**config.mk**
```make
export PLATFORM = asap7
export DESIGN_NAME = store_scoreboard
export DESIGN_NICKNAME = d
export VERILOG_FILES = /design/src/rtl/store_sb_pkg.sv /design/src/rtl/store_sb_lookup.sv /design/src/rtl/store_scoreboard.sv
export SDC_FILE = /design/constraint.sdc
export NUM_CORES = 1
export LEC_CHECK = 0
export ABC_AREA = 1
export BUFFER_PORTS_ARGS = -buffer_cell BUFx2_ASAP7_75t_R
export CELL_PAD_IN_SITES_DETAIL_PLACEMENT = 1
export CELL_PAD_IN_SITES_GLOBAL_PLACEMENT = 2
export CORE_MARGIN = 0.75
export CORE_UTILIZATION = 40
export CORNER = BC
export CTS_BUF_LIST = BUFx16f_ASAP7_75t_R
export DETAILED_ROUTE_END_ITERATION = 8
export GPL_ROUTABILITY_DRIVEN = 0
export PLACE_DENSITY = 0.95
export SLEW_MARGIN = 10
export SYNTH_ARGS = -nofsm -noshare
export SYNTH_HDL_FRONTEND = slang
export SYNTH_SLANG_ARGS = --single-unit
export TNS_END_PERCENT = 30
```
**constraint.sdc**
```tcl
# times in ps, capacitances in fF
create_clock -name clk -period 781 [get_ports clk]
set_clock_uncertainty 5 [all_clocks]
set_input_delay 117.15 -clock clk [delete_from_list [all_inputs] [get_ports clk]]
set_output_delay 117.15 -clock clk [all_outputs]
set_load 1 [all_outputs]
```
**src/rtl/store_sb_pkg.sv**
```systemverilog
// Shared state encodings, fail codes and width helper for the store-bus scoreboard.
package store_sb_pkg;

  localparam logic [1:0] ST_IDLE = 2'd0;
  localparam logic [1:0] ST_RUN  = 2'd1;
  localparam logic [1:0] ST_PASS = 2'd2;
  localparam logic [1:0] ST_FAIL = 2'd3;

  localparam logic [2:0] FC_NONE    = 3'd0;
  localparam logic [2:0] FC_DATA    = 3'd1;
  localparam logic [2:0] FC_ADDR    = 3'd2;
  localparam logic [2:0] FC_DUP     = 3'd3;
  localparam logic [2:0] FC_TIMEOUT = 3'd4;
  localparam logic [2:0] FC_CFG     = 3'd5;

  // Never returns 0 so single-entry tables still get a legal 1-bit index.
  function automatic int sb_clog2(input int n);
    int r;
    r = 0;
    while ((1 << r) < n) r++;
    return (r < 1) ? 1 : r;
  endfunction

endpackage

```
**src/rtl/store_sb_lookup.sv**
```systemverilog
// Combinational compare of one store against the expected and ignore tables.
// Zero latency, no flow control; the caller applies match precedence.
module store_sb_lookup
  import store_sb_pkg::*;
#(
  parameter int ADDR_W   = 32,
  parameter int DATA_W   = 32,
  parameter int NUM_EXP  = 4,
  parameter int NUM_IGN  = 2,
  parameter int IN_ORDER = 1,
  localparam int IDX_W   = sb_clog2(NUM_EXP),
  localparam int PTR_W   = sb_clog2(NUM_EXP + 1)
) (
  input  logic [ADDR_W-1:0]               addr,
  input  logic [DATA_W-1:0]               data,
  input  logic [NUM_EXP-1:0][ADDR_W-1:0]  exp_addr,
  input  logic [NUM_EXP-1:0][DATA_W-1:0]  exp_data,
  input  logic [NUM_EXP-1:0]              exp_valid,
  input  logic [NUM_EXP-1:0]              exp_matched,
  input  logic [PTR_W-1:0]                exp_ptr,
  input  logic [NUM_IGN-1:0][ADDR_W-1:0]  ign_addr,
  input  logic [NUM_IGN-1:0]              ign_valid,
  output logic                            hit,
  output logic [IDX_W-1:0]                hit_idx,
  output logic                            data_mismatch,
  output logic                            duplicate,
  output logic                            ignore_hit
);

  logic [NUM_EXP-1:0] elig;
  logic [NUM_EXP-1:0] a_eq;
  logic [NUM_EXP-1:0] d_eq;
  logic [NUM_IGN-1:0] ign_eq;

  for (genvar i = 0; i < NUM_EXP; i++) begin : g_exp
    assign a_eq[i] = (exp_addr[i] == addr);
    assign d_eq[i] = (exp_data[i] == data);
    // In-order mode only the entry at exp_ptr may match; otherwise any unmatched one.
    assign elig[i] = exp_valid[i] &&
                     ((IN_ORDER != 0) ? (exp_ptr == PTR_W'(i)) : !exp_matched[i]);
  end

  for (genvar j = 0; j < NUM_IGN; j++) begin : g_ign
    assign ign_eq[j] = ign_valid[j] && (ign_addr[j] == addr);
  end

  always_comb begin
    hit     = 1'b0;
    hit_idx = '0;
    for (int i = NUM_EXP - 1; i >= 0; i--) begin
      if (elig[i] && a_eq[i] && d_eq[i]) begin
        hit     = 1'b1;
        hit_idx = IDX_W'(i);
      end
    end
  end

  assign data_mismatch = |(elig & a_eq & ~d_eq);
  assign duplicate     = (IN_ORDER == 0) && (|(exp_valid & exp_matched & a_eq));
  assign ignore_hit    = |ign_eq;

endmodule

```
**src/rtl/store_scoreboard.sv**
```systemverilog
// Store-bus scoreboard: programmable expected/ignore tables, FSM and counters.
// Each store is judged at its edge with results one cycle later; the core bus is never stalled.
module store_scoreboard
  import store_sb_pkg::*;
#(
  parameter int ADDR_W   = 32,
  parameter int DATA_W   = 32,
  parameter int NUM_EXP  = 4,
  parameter int NUM_IGN  = 2,
  parameter int TIMEOUT  = 1000,
  parameter int IN_ORDER = 1,
  localparam int CFG_W   = sb_clog2((NUM_EXP > NUM_IGN) ? NUM_EXP : NUM_IGN),
  localparam int CNT_W   = sb_clog2(NUM_EXP + 1),
  localparam int IDX_W   = sb_clog2(NUM_EXP)
) (
  input  logic              clk,
  input  logic              reset,
  input  logic              cfg_we,
  input  logic              cfg_kind,
  input  logic [CFG_W-1:0]  cfg_idx,
  input  logic [ADDR_W-1:0] cfg_addr,
  input  logic [DATA_W-1:0] cfg_data,
  input  logic              cfg_valid,
  input  logic              start,
  input  logic              mem_write,
  input  logic [ADDR_W-1:0] data_adr,
  input  logic [DATA_W-1:0] write_data,
  output logic              done,
  output logic              pass,
  output logic              fail,
  output logic [2:0]        fail_code,
  output logic [CNT_W-1:0]  match_cnt,
  output logic [15:0]       ign_cnt,
  output logic [31:0]       cycle_cnt,
  output logic [ADDR_W-1:0] fail_addr,
  output logic [DATA_W-1:0] fail_data
);

  logic [1:0]                      state;
  logic [NUM_EXP-1:0][ADDR_W-1:0]  exp_addr_q;
  logic [NUM_EXP-1:0][DATA_W-1:0]  exp_data_q;
  logic [NUM_EXP-1:0]              exp_valid_q, exp_valid_nxt, matched_q;
  logic [NUM_IGN-1:0][ADDR_W-1:0]  ign_addr_q;
  logic [NUM_IGN-1:0]              ign_valid_q, ign_valid_nxt;
  logic [CNT_W-1:0]                exp_ptr, n_valid;
  logic [NUM_EXP:0]                v_ext;
  logic                            cfg_ok, cfg_bad, store_x, final_hit, timeout_hit;
  logic [31:0]                     cyc_next;
  logic                            hit, data_mismatch, duplicate, ignore_hit;
  logic [IDX_W-1:0]                hit_idx;

  assign cfg_ok = cfg_we && (state == ST_IDLE);

  // Valid bits as they will be after this edge, so a start alongside a write sees it.
  always_comb begin
    exp_valid_nxt = exp_valid_q;
    ign_valid_nxt = ign_valid_q;
    for (int i = 0; i < NUM_EXP; i++)
      if (cfg_ok && !cfg_kind && (cfg_idx == CFG_W'(i))) exp_valid_nxt[i] = cfg_valid;
    for (int j = 0; j < NUM_IGN; j++)
      if (cfg_ok && cfg_kind && (cfg_idx == CFG_W'(j))) ign_valid_nxt[j] = cfg_valid;
  end

  // In-order tables must be a solid run of valid entries starting at index 0.
  assign v_ext   = {1'b0, exp_valid_nxt};
  assign cfg_bad = (exp_valid_nxt == '0) ||
                   ((IN_ORDER != 0) && ((v_ext & (v_ext + (NUM_EXP + 1)'(1))) != '0));

  always_comb begin
    n_valid = '0;
    for (int i = 0; i < NUM_EXP; i++)
      if (exp_valid_q[i]) n_valid = n_valid + CNT_W'(1);
  end

`ifdef SYNTHESIS
  assign store_x = 1'b0;
`else
  assign store_x = $isunknown({data_adr, write_data});
`endif

  store_sb_lookup #(
    .ADDR_W (ADDR_W), .DATA_W (DATA_W), .NUM_EXP (NUM_EXP),
    .NUM_IGN (NUM_IGN), .IN_ORDER (IN_ORDER)
  ) u_lookup (
    .addr          (data_adr),
    .data          (write_data),
    .exp_addr      (exp_addr_q),
    .exp_data      (exp_data_q),
    .exp_valid     (exp_valid_q),
    .exp_matched   (matched_q),
    .exp_ptr       (exp_ptr),
    .ign_addr      (ign_addr_q),
    .ign_valid     (ign_valid_q),
    .hit           (hit),
    .hit_idx       (hit_idx),
    .data_mismatch (data_mismatch),
    .duplicate     (duplicate),
    .ignore_hit    (ignore_hit)
  );

  assign final_hit   = mem_write && !store_x && hit && ((match_cnt + CNT_W'(1)) == n_valid);
  assign cyc_next    = (cycle_cnt == 32'hFFFF_FFFF) ? cycle_cnt : cycle_cnt + 32'd1;
  assign timeout_hit = (cyc_next >= 32'(TIMEOUT));

  always_ff @(posedge clk) begin
    if (!reset) begin
      state       <= ST_IDLE;
      exp_valid_q <= '0;
      ign_valid_q <= '0;
      matched_q   <= '0;
      exp_ptr     <= '0;
      match_cnt   <= '0;
      ign_cnt     <= '0;
      cycle_cnt   <= '0;
      fail_code   <= FC_NONE;
      fail_addr   <= '0;
      fail_data   <= '0;
    end else begin
      exp_valid_q <= exp_valid_nxt;
      ign_valid_q <= ign_valid_nxt;
      for (int i = 0; i < NUM_EXP; i++)
        if (cfg_ok && !cfg_kind && (cfg_idx == CFG_W'(i))) begin
          exp_addr_q[i] <= cfg_addr;
          exp_data_q[i] <= cfg_data;
        end
      for (int j = 0; j < NUM_IGN; j++)
        if (cfg_ok && cfg_kind && (cfg_idx == CFG_W'(j))) ign_addr_q[j] <= cfg_addr;

      case (state)
        ST_RUN: begin
          cycle_cnt <= cyc_next;
          if (mem_write && (store_x || !hit)) begin
            if (!store_x && !data_mismatch && !duplicate && ignore_hit) begin
              ign_cnt <= (ign_cnt == 16'hFFFF) ? ign_cnt : ign_cnt + 16'd1;
              if (timeout_hit) begin
                state     <= ST_FAIL;
                fail_code <= FC_TIMEOUT;
              end
            end else begin
              state     <= ST_FAIL;
              fail_addr <= data_adr;
              fail_data <= write_data;
              fail_code <= store_x       ? FC_ADDR :
                           data_mismatch ? FC_DATA :
                           duplicate     ? FC_DUP  : FC_ADDR;
            end
          end else begin
            if (mem_write) begin
              matched_q[hit_idx] <= 1'b1;
              match_cnt          <= match_cnt + CNT_W'(1);
              if (IN_ORDER != 0) exp_ptr <= exp_ptr + CNT_W'(1);
            end
            if (final_hit) begin
              state <= ST_PASS;
            end else if (timeout_hit) begin
              state     <= ST_FAIL;
              fail_code <= FC_TIMEOUT;
            end
          end
        end
        default: begin
          if (start) begin
            matched_q <= '0;
            exp_ptr   <= '0;
            match_cnt <= '0;
            ign_cnt   <= '0;
            cycle_cnt <= '0;
            fail_addr <= '0;
            fail_data <= '0;
            state     <= cfg_bad ? ST_FAIL : ST_RUN;
            fail_code <= cfg_bad ? FC_CFG : FC_NONE;
          end
        end
      endcase
    end
  end

  assign done = (state == ST_PASS) || (state == ST_FAIL);
  assign pass = (state == ST_PASS);
  assign fail = (state == ST_FAIL);

endmodule

```
**Yosys cells after proc, flatten, opt, wreduce, memory -nomap -nowiden**

Index checks and enable logic that the tools add are counted.

- Magnitude comparators: 1
- Add/sub/neg operators: 8
- Bitwise operators: 4
- Mux-type cells: 48
- Reductions and logical operators: 50
- Eq/ne operators: 29

Operators with widths:

| operator | count |
|---|---|
| 32-bit == test | 10 |
| 32-bit 2-to-1 mux | 9 |
| 16-bit 2-to-1 mux | 5 |
| 3-bit 2-to-1 mux | 17 |
| 32-bit by 1-bit adder with 32-bit output, second input constant | 1 |
| 32-bit == test, second input constant | 1 |
| 32-bit by 10-bit greater-or-equal comparator with 1-bit output, second input constant | 1 |
| 1-bit logical AND | 27 |
| 16-bit by 1-bit adder with 16-bit output, second input constant | 1 |
| 16-bit == test, second input constant | 1 |
| 2-bit 2-to-1 mux | 8 |
| 3-bit by 1-bit adder with 3-bit output, second input constant | 5 |
| 2-bit AND reduction | 7 |
| 2-bit != test, second input constant | 6 |
| 1-bit 2-to-1 mux | 9 |
| 4-bit bitwise AND | 2 |
| 2-bit == test, second input constant | 4 |
| 3-bit by 2-bit == test with 1-bit output, second input constant | 2 |
| 3-bit AND reduction | 2 |
| 4-bit by 1-bit adder with 5-bit output, second input constant | 1 |
| 4-bit by 5-bit bitwise AND with 5-bit output | 1 |
| 5-bit nonzero test | 1 |
| 2-bit by 1-bit == test with 1-bit output, second input constant | 2 |
| 2-bit zero test | 2 |
| 12 further kinds | 15 |

- Flip-flop bits (word level): 449

**Logic depth before layout (Yosys ltp)**

Gate-level depths: netlist of the first run.

- Depth after elaboration: 13
- Mapped depth: 17
- Mapped depth without buffers: 16

**By module**

From an unflattened synthesis of the first run, not the netlist that was laid out.

- Cells, all modules: 3373
- Area total of the unflattened synthesis: 404.405 µm²

Modules (own cells, without submodules):

| module | sequential area each (µm²) | instances | area an instance (µm²) | cells each |
|---|---|---|---|---|
| store_scoreboard | 132.095 | 1 | 285.447 | 2381 |
| store_sb_lookup | 0.000 | 1 | 118.958 | 992 |

**Worst setup path after synthesis of the first run**

OpenSTA, ideal clock, no wires.

- Path kind: input -> register
- From: input data_adr[23]
- To: register fail_addr[0]
- Stages: 16
- Library setup time: 13.9 ps
- Data arrival time: 361.1 ps
- Path buffers: 3
- Slack: 401.1 ps
- Data required time: 762.1 ps
- Cell sequence: BUFx3 > XOR2x2 > NAND2x1 > NOR2x1 > NAND2x1 > NOR2x1 > NAND2x1 > NOR3x1 > NOR2x2 > NAND3x2 > NOR2x2 > OAI21x1 > BUFx6f > BUFx6f > NAND2x1 > AOI21x1

- Cells in the longest elaborated chain, start to end: 11

Ends and longest elaborated chain:

| item | line | RTL |
|---|---|---|
| from (decl) | store_scoreboard.sv:26 | `input logic [ADDR_W-1:0] data_adr,` |
| 32-bit == test | store_sb_lookup.sv:36 | `assign a_eq[i] = (exp_addr[i] == addr);` |
| 1-bit logical AND (2 in series) | store_sb_lookup.sv:51 | `if (elig[i] && a_eq[i] && d_eq[i]) begin` |
| 1-bit 2-to-1 mux (4 in series) | store_sb_lookup.sv:51 |  |
| 1-bit zero test | store_scoreboard.sv:132 | `if (mem_write && (store_x \|\| !hit)) begin` |
| 1-bit logical AND | store_scoreboard.sv:132 |  |
| 2-bit != test (no line) | -- |  |
| 3-bit AND reduction (no line) (*) | -- |  |
| to (signal assigned) | store_scoreboard.sv:141 | `fail_addr <= data_adr;` |
| to (decl) | store_scoreboard.sv:35 | `output logic [ADDR_W-1:0] fail_addr,` |

Every way passes the cells marked *; elsewhere a longest branch is shown, timed or not.
A chain may end at the register's enable or synchronous reset.

**Worst setup path after layout of the first run**

- From: input data_adr[6]
- To: register fail_addr[17]

The elaborated chain is that of the path after synthesis.

==> flow_metrics.tcl, run 1 <==
set metrics [dict create \
    ys_ff_latch 449 \
    synthAdderAreaFrac 0.0003004 \
    num_rows 122 \
    dp_slack_ps 202.4 \
    post-cts-setup-buffers 0 \
    timing.hold.ws_ps 33.12 \
    grt_max_degree 87 \
    hold_class "reg -> reg" \
    clk_latency_ps 71 \
    cpPeakStageDelay_ps 76 \
    cp_max_fo 52 \
    start_kind "input port" \
    cp_slowest_cell "NOR2x2" \
    synth_simple_gate_area_frac 0.3581 \
    status "finished, final reports clean" \
    final_nets 3874 \
    synth_comb_area_leader "simple AND/OR/NAND/NOR gates" \
    cts-root-buf "BUFx16f" \
    ys_types 37 \
    clock-sinks 449 \
    post_synth_xor_area_fraction 0.1052 \
    io_buffers 257 \
    synth_cells 3637 \
    drtAntennaViolNets 0 \
    hold_viol 0 \
    drive_gt1_frac 0.2396 \
    die_y_um 34.55 \
    switching_share 0.3517 \
    post-route-util 0.4260 \
    diodes 0 \
    critical-path-top-delay-family "simple AND/OR/NAND/NOR gates" \
    drt_iter0_drc 636 \
    grt.overflow.total 0 \
    start_util 0.4019 \
    wl_mm 12.98 \
    crit_type "in -> reg" \
    fmax_mhz 1841 \
    wl_per_cell_um 3.196 \
    ios 258 \
    core_area_um2 1087 \
    worst-endpoint-arrival_ps 585 \
    synth_compound_area_frac 0.1626 \
    layout_commonest_cell "NAND2x1" \
    power.share.clock 0.215 \
    fin_area_um2 463.0 \
    critical_path_required_ps 823 \
    power_density_nw_per_um2 7174 \
    cellLeakagePower_nw 296.6 \
    dr.pass1.iters 5 \
    fillers 6979 \
    hpwl_mm 10.11 \
    grt_usage 0.1269 \
    period_minus_slack_ps 543.1 \
    cpMostUsedCell "NAND2x1" \
    worst_pin_slew_ps 284.1 \
    die-area_um2 1193 \
    grt_pass1_wl_mm 18.14 \
    clk_pin_slew_ps 14 \
    dpl_cell_area_um2 450.6 \
    tritoncts.num_buffers 26 \
    fin_crit_sh 0.6954 \
    p_comb_frac 0.368 \
    postCtsHoldBufs 0 \
    finalMaxSlewViolations 0 \
    die_w_um 34.55 \
    synth_nets 3774 \
    share_seq_of_total_power 0.417 \
    ctsResizeCount 0 \
    slew_headroom 0.1123 \
    drc 0 \
    path_cells "BUFx2, INVx1, NAND2x1, NAND3x1, NOR2x1, NAND2x1, NOR3x1, NAND3x1, NAND2x1, NOR3x2, NOR2x2, OAI21x1, BUFx3, NAND2x1, AOI21x1" \
    cp.buffers_inverters 3 \
    syn_area_per_cell_um2 0.1201 \
    vias 31985 \
    ir_drop_uv 2960 \
    yosys_most_used_dff "DFFHQNx1" \
    p_int_mw 2.153 \
    syn_area_um2 436.8 \
    htree_levels 1 \
    viasPerCell 7.874 \
    cts_tree "done" \
    fin_ws_ps 237.9 \
    async_reset_ff_frac 0 \
    finalSetupTns_ps 0 \
    finalSetupViolCount 0 \
    ys_seq_area_frac 0.2997 \
    areaGrowthSynthToFinish_pct 5.991 \
    critPathCaptureType "flip-flop" \
    ys_warn_count 1 \
    grt_setup_unrepaired "no" \
    layout_common_cells "628 x NAND2x1, 584 x NOR2x1, 449 x DFFHQNx1, 373 x INVx1, 257 x BUFx2" \
    switching_power_mw 1.168 \
    clockBufferDepth 3 \
    drv_cap 0 \
    grt_pass1_vias 28546 \
]
==> flip-flops by register name, indices dropped and copies added, names as in the netlist, 3 cells and up <==
signal / count
fail_data: 32
match_cnt: 3
exp_data_q: 128
exp_addr_q: 128
ign_cnt: 16
fail_code: 3
exp_valid_q: 4
exp_ptr: 3
ign_addr_q: 64
cycle_cnt: 32
fail_addr: 32
==> synth_stat cells, types with 41 or more instances <==
library cell  number  area share
NAND2x1          632        0.13
NOR2x1           585        0.12
DFFHQNx1         449        0.30
INVx1            374       0.037
AO21x1           242       0.048
XOR2x2           231       0.085
BUFx2            147       0.025
OA21x2           138       0.032
AND2x2           137       0.027
AOI21x1          112       0.030
NAND3x1           85       0.031
OR4x1             65       0.015
AND3x1            63       0.013
OAI21x1           62       0.017
BUFx3             41      0.0082
NOR3x1            41       0.015
==> cells by family (layout without fill, tap and decap cells) <==
kind of cell | count (synthesis) | in the layout
DFF | 449 | 449
buffers and inverters | 576 | 695
adders and majority gates | 1 | 1
xor gates and xnor gates | 285 | 285
and+or+nand+nor | 1658 | 1658
AOI/OAI and AO/OA | 668 | 668
==> layout make-up <==
| class | instances | area, um2 | share of cell area |
|---|---|---|---|
| Timing Repair Buffer | 272 | 20.83 | 0.04500 |
| Inverter | 376 | 16.52 | 0.03568 |
| Sequential cell | 449 | 130.9 | 0.2828 |
| Clock inverter | 18 | 2.420 | 0.005227 |
| Tap cell | 306 | 8.923 | 0.01927 |
| Multi-Input combinational cell | 2612 | 274.1 | 0.5920 |
| Clock buffer | 29 | 9.302 | 0.02009 |
==> through the flow <==
stage | power (mW) | std cells
2_1_floorplan | 2.444 | 3637
3_3_place_gp | 2.606 | 4012
3_5_place_dp | 2.617 | 4013
4_1_cts | 3.313 | 4060
5_1_grt | 3.397 | 4062
6_report | 3.322 | 4062
==> power by group through the flow <==
stage,clock network [mW],registers (mW),logic [mW]
after floorplan,0,1.37,1.07
after global placement,0,1.41,1.20
after detailed placement,0,1.41,1.21
after CTS,0.718,1.38,1.21
after global routing,0.744,1.39,1.26
final,0.716,1.38,1.22
==> path summary, 6_finish.rpt <==
path / end / start / slack [ps] / cells after the start
setup / recovery: fail_addr[17]$_SDFFE_PN0P_ / data_adr[6] / 238 / 15
hold / removal: ign_cnt[15]$_SDFFE_PN0P_ / ign_cnt[15]$_SDFFE_PN0P_ / 33 / 1
setup reg to reg: fail_addr[17]$_SDFFE_PN0P_ / exp_ptr[0]$_SDFFE_PN0P_ / 270 / 11
hold reg to reg: ign_cnt[15]$_SDFFE_PN0P_ / ign_cnt[15]$_SDFFE_PN0P_ / 33 / 1
==> routing by layer <==
metal | global-route usage | wire length, um | vias to the layer above
M4 | 0.03049 | 1384 | 260
M7 | 0 | 0 | -
M2 | 0.3040 | 5025 | 18083
M1 | - | - | 11717
M6 | 0 | 0 | 0
M5 | 0.01861 | 284 | 2
M3 | 0.2615 | 6288 | 1923
==> worst register-to-register path: stages, from the launching register on <==
cell	delay [ps]
DFFHQNx1	65
NOR3x1	48
NAND3x1	36
NOR3x1	21
NAND3x1	21
NAND2x1	18
NOR3x2	66
NOR2x2	92
OAI21x1	27
BUFx3	36
NAND2x1	49
AOI21x1	12
Power figures use the tool's default switching activity.
==> run 2, diff against run 1 <==
--- a/config.mk
+++ b/config.mk
@@ -5,7 +5,7 @@
 export SDC_FILE = /design/constraint.sdc
 export NUM_CORES = 1
 export LEC_CHECK = 0
-export ABC_AREA = 1
+export ABC_AREA = 0
 export BUFFER_PORTS_ARGS = -buffer_cell BUFx2_ASAP7_75t_R
 export CELL_PAD_IN_SITES_DETAIL_PLACEMENT = 1
 export CELL_PAD_IN_SITES_GLOBAL_PLACEMENT = 2
@@ -15,7 +15,7 @@
 export CTS_BUF_LIST = BUFx16f_ASAP7_75t_R
 export DETAILED_ROUTE_END_ITERATION = 8
 export GPL_ROUTABILITY_DRIVEN = 0
-export PLACE_DENSITY = 0.95
+export PLACE_DENSITY = 0.94
 export SLEW_MARGIN = 10
 export SYNTH_ARGS = -nofsm -noshare
 export SYNTH_HDL_FRONTEND = slang
==> constraint.sdc (replaced) <==
# times in ps, capacitances in fF
create_clock -name clk -period 540 [get_ports clk]
set_clock_uncertainty 5 [all_clocks]
set_input_delay 81 -clock clk [delete_from_list [all_inputs] [get_ports clk]]
set_output_delay 81 -clock clk [all_outputs]
set_load 1 [all_outputs]
==> flow_metrics.tcl, run 2 <==
set metrics [dict create \
    layout_common_cells "449 x DFFHQNx1, 380 x NOR2x1, 377 x AO21x1, 257 x BUFx2, 172 x XOR2x2" \
    synth_simple_gate_area_frac 0.2063 \
    yosysTopAreaCell "DFFHQNx1" \
    ys_seq_area_frac 0.4079 \
    period_minus_slack_ps 415.4 \
    synth_compound_area_frac 0.1957 \
    start_util 0.4040 \
    drc 0 \
    grt.overflow.total 0 \
    fin_crit_sh 0.7693 \
    gr-usage-m2 0.2787 \
    grt_pass1_wl_mm 12.81 \
    ys_types 46 \
    ir_drop_uv 3914 \
    rr_startpoint "cycle_cnt[2]$_SDFFE_PN0P_" \
    die_w_um 29.83 \
    layout_commonest_cell "DFFHQNx1" \
    diodes 0 \
    die-area_um2 889.6 \
    clk_pin_slew_ps 16 \
    areaGrowthSynthToFinish_pct 8.281 \
    post-cts-setup-buffers 0 \
    critPathCaptureType "flip-flop" \
    hold_viol 0 \
    final_nets 2623 \
    ios 258 \
    wl_m3_mm 4.216 \
    drt_iter0_drc 502 \
    crit_type "reg -> reg" \
    fillers 4708 \
    finalMaxSlewViolations 0 \
    dp.cells 2720 \
    drtAntennaViolNets 0 \
    critPathLaunch "cycle_cnt[2]$_SDFFE_PN0P_" \
    vias 22741 \
    reg2reg_depth 9 \
    synth_nets 2487 \
    cts-root-buf "BUFx16f" \
    ys_warn_count 1 \
    cpMostUsedCell "OA211x2" \
    worstSetupEndpoint "fail_code[2]$_SDFFE_PN0P_" \
    ctsResizeCount 0 \
    async_reset_ff_frac 0 \
    post_synth_xor_area_fraction 0.1314 \
    yosys-top-cells-area "DFFHQNx1 41%, NOR2x1 10%, AO21x1 10%" \
    core_area_um2 794.6 \
    yosysTopAreaCellShare 0.4079 \
    grt_pass1_vias 20835 \
    cellLeakagePower_nw 220.9 \
    cp_slowest_cell "NOR3x1" \
    cts_tree "done" \
    fmax_mhz 2407 \
    path_cells "OR5x1, OR4x1, NOR3x1, OA211x2, OA21x2, AND5x1, AND4x1, AOI211x1, OA211x2" \
    hpwl_mm 6.593 \
    clk_latency_ps 66 \
    die_y_um 29.83 \
    r2r_end "fail_code[2]$_SDFFE_PN0P_" \
    grt_usage 0.1164 \
    dr.pass1.iters 6 \
    postCtsHoldBufs 0 \
    power_density_nw_per_um2 11730 \
    htree_levels 1 \
    wl_per_cell_um 3.219 \
    wl_mm 8.898 \
    clock-sinks 449 \
    slew_headroom 0.2691 \
    num_rows 104 \
    hold_class "in -> reg" \
    final_cells 2764 \
    top_usage_layer "M2" \
    io_buffers 257 \
    synth_cells 2350 \
    clockBufferDepth 3 \
    drive_gt1_frac 0.2901 \
    tritoncts.num_buffers 25 \
    grt_max_degree 69 \
    cp_max_fo 20 \
    rrSetupSlack_ps 125 \
    wl_m2_mm 3.438 \
    post-route-util 0.4374 \
    drv_cap 0 \
    yosys_most_used_dff "DFFHQNx1" \
    viasPerCell 8.228 \
    syn_area_per_cell_um2 0.1366 \
    finalSetupTns_ps 0 \
    worst-endpoint-arrival_ps 470 \
    ys_ff_latch 449 \
    synthAdderAreaFrac 0.0004088 \
    status "finished, final reports clean" \
    synth_comb_area_leader "simple AND/OR/NAND/NOR gates" \
    finalSetupViolCount 0 \
    worst_pin_slew_ps 233.9 \
    largestRegisters "exp_addr_q: 128 flops, exp_data_q: 128 flops, ign_addr_q: 64 flops" \
    start_kind "flip-flop" \
    cpPeakStageDelay_ps 67 \
    wl_m4_um 983 \
    grt_use_m4 0.02870 \
    critical_path_required_ps 595 \
    use_m3 0.2341 \
    syn_area_um2 321.0 \
    grt_setup_unrepaired "no" \
    synthMostInstantiatedCell "DFFHQNx1" \
    yosys-top-cells-count "449 x DFFHQNx1, 380 x NOR2x1, 377 x AO21x1" \
]
[run 2: cell count changes after synthesis, sizes merged, moves of 76 or more]
cell | previous run | this run
INV | 376 | 146
XOR2 | 248 | 172
NAND2 | 633 | 53
AND2 | 137 | 28
AO21 | 242 | 378
NAND3 | 86 | 8
NOR2 | 590 | 381
AOI21 | 112 | 21
OA21 | 138 | 46
[run 2: worst min path at each step]
stage | cells past startpoint | startpoint | slack, ps | endpoint
global route | 2 | cfg_data[7] | 24 | exp_data_q[103]$_DFFE_PP_
detailed placement | 1 | ign_cnt[15]$_SDFFE_PN0P_ | 35 | ign_cnt[15]$_SDFFE_PN0P_
floorplan | 1 | ign_cnt[15]$_SDFFE_PN0P_ | 32 | ign_cnt[15]$_SDFFE_PN0P_
CTS | 2 | cfg_data[8] | 20 | exp_data_q[104]$_DFFE_PP_
finish | 2 | cfg_data[7] | 26 | exp_data_q[103]$_DFFE_PP_
global placement | 1 | ign_cnt[15]$_SDFFE_PN0P_ | 34 | ign_cnt[15]$_SDFFE_PN0P_
[run 2: final cells by class]
class                   instances  area, um2  share of cell area
flip-flops and latches        449      130.9              0.3767
clock inverters                18      2.070            0.005957
inverters                     146      6.386             0.01837
clock buffers                  26      8.340             0.02400
well taps                     261      7.611             0.02190
repair buffers                273      20.48             0.05894
multi-input cells            1591      171.7              0.4941
[run 2: cell families (layout without fill, tap and decap cells)]
logic type               after synthesis  in the layout
AND/OR/NAND/NOR                      708            708
XOR/XNOR                             263            263
AO/OA/AOI/OAI                        619            619
buffers and inverters                310            463
adder cells (fa/ha/maj)                1              1
flip-flops                           449            449
[run 2: critical path, delay by kind of cell, from the launching register on]
family / cells / cell delay [ps]
AO/OA/AOI/OAI: 4 / 99
AND/OR/NAND/NOR: 5 / 249
flip-flops: 1 / 49
[run 2: power breakdown]
| group | internal [mW] | switching (mW) | total (mW) |
|---|---|---|---|
| combinational | 0.718 | 0.416 | 1.13 |
| clock | 0.459 | 0.482 | 0.941 |
| sequential | 1.73 | 0.273 | 2.00 |
[run 2: metal layers]
metal	share of wire	up-vias
M6	0	0
M2	0.39	12795
M5	0.029	0
M1	-	8298
M4	0.11	210
M7	0	-
M3	0.47	1438
[run 2: through the flow]
stage	setup slack [ps]	power, mW	hold slack (ps)	area (um2)
final	124.6	4.078	26.41	347.5
after global routing	117.0	4.166	23.52	347.5
after CTS	130.6	4.075	19.63	347.5
after detailed placement	117.2	3.160	35.03	337.1
after global placement	120.4	3.140	33.55	337.1
after floorplan	185.0	2.978	32.27	321.0
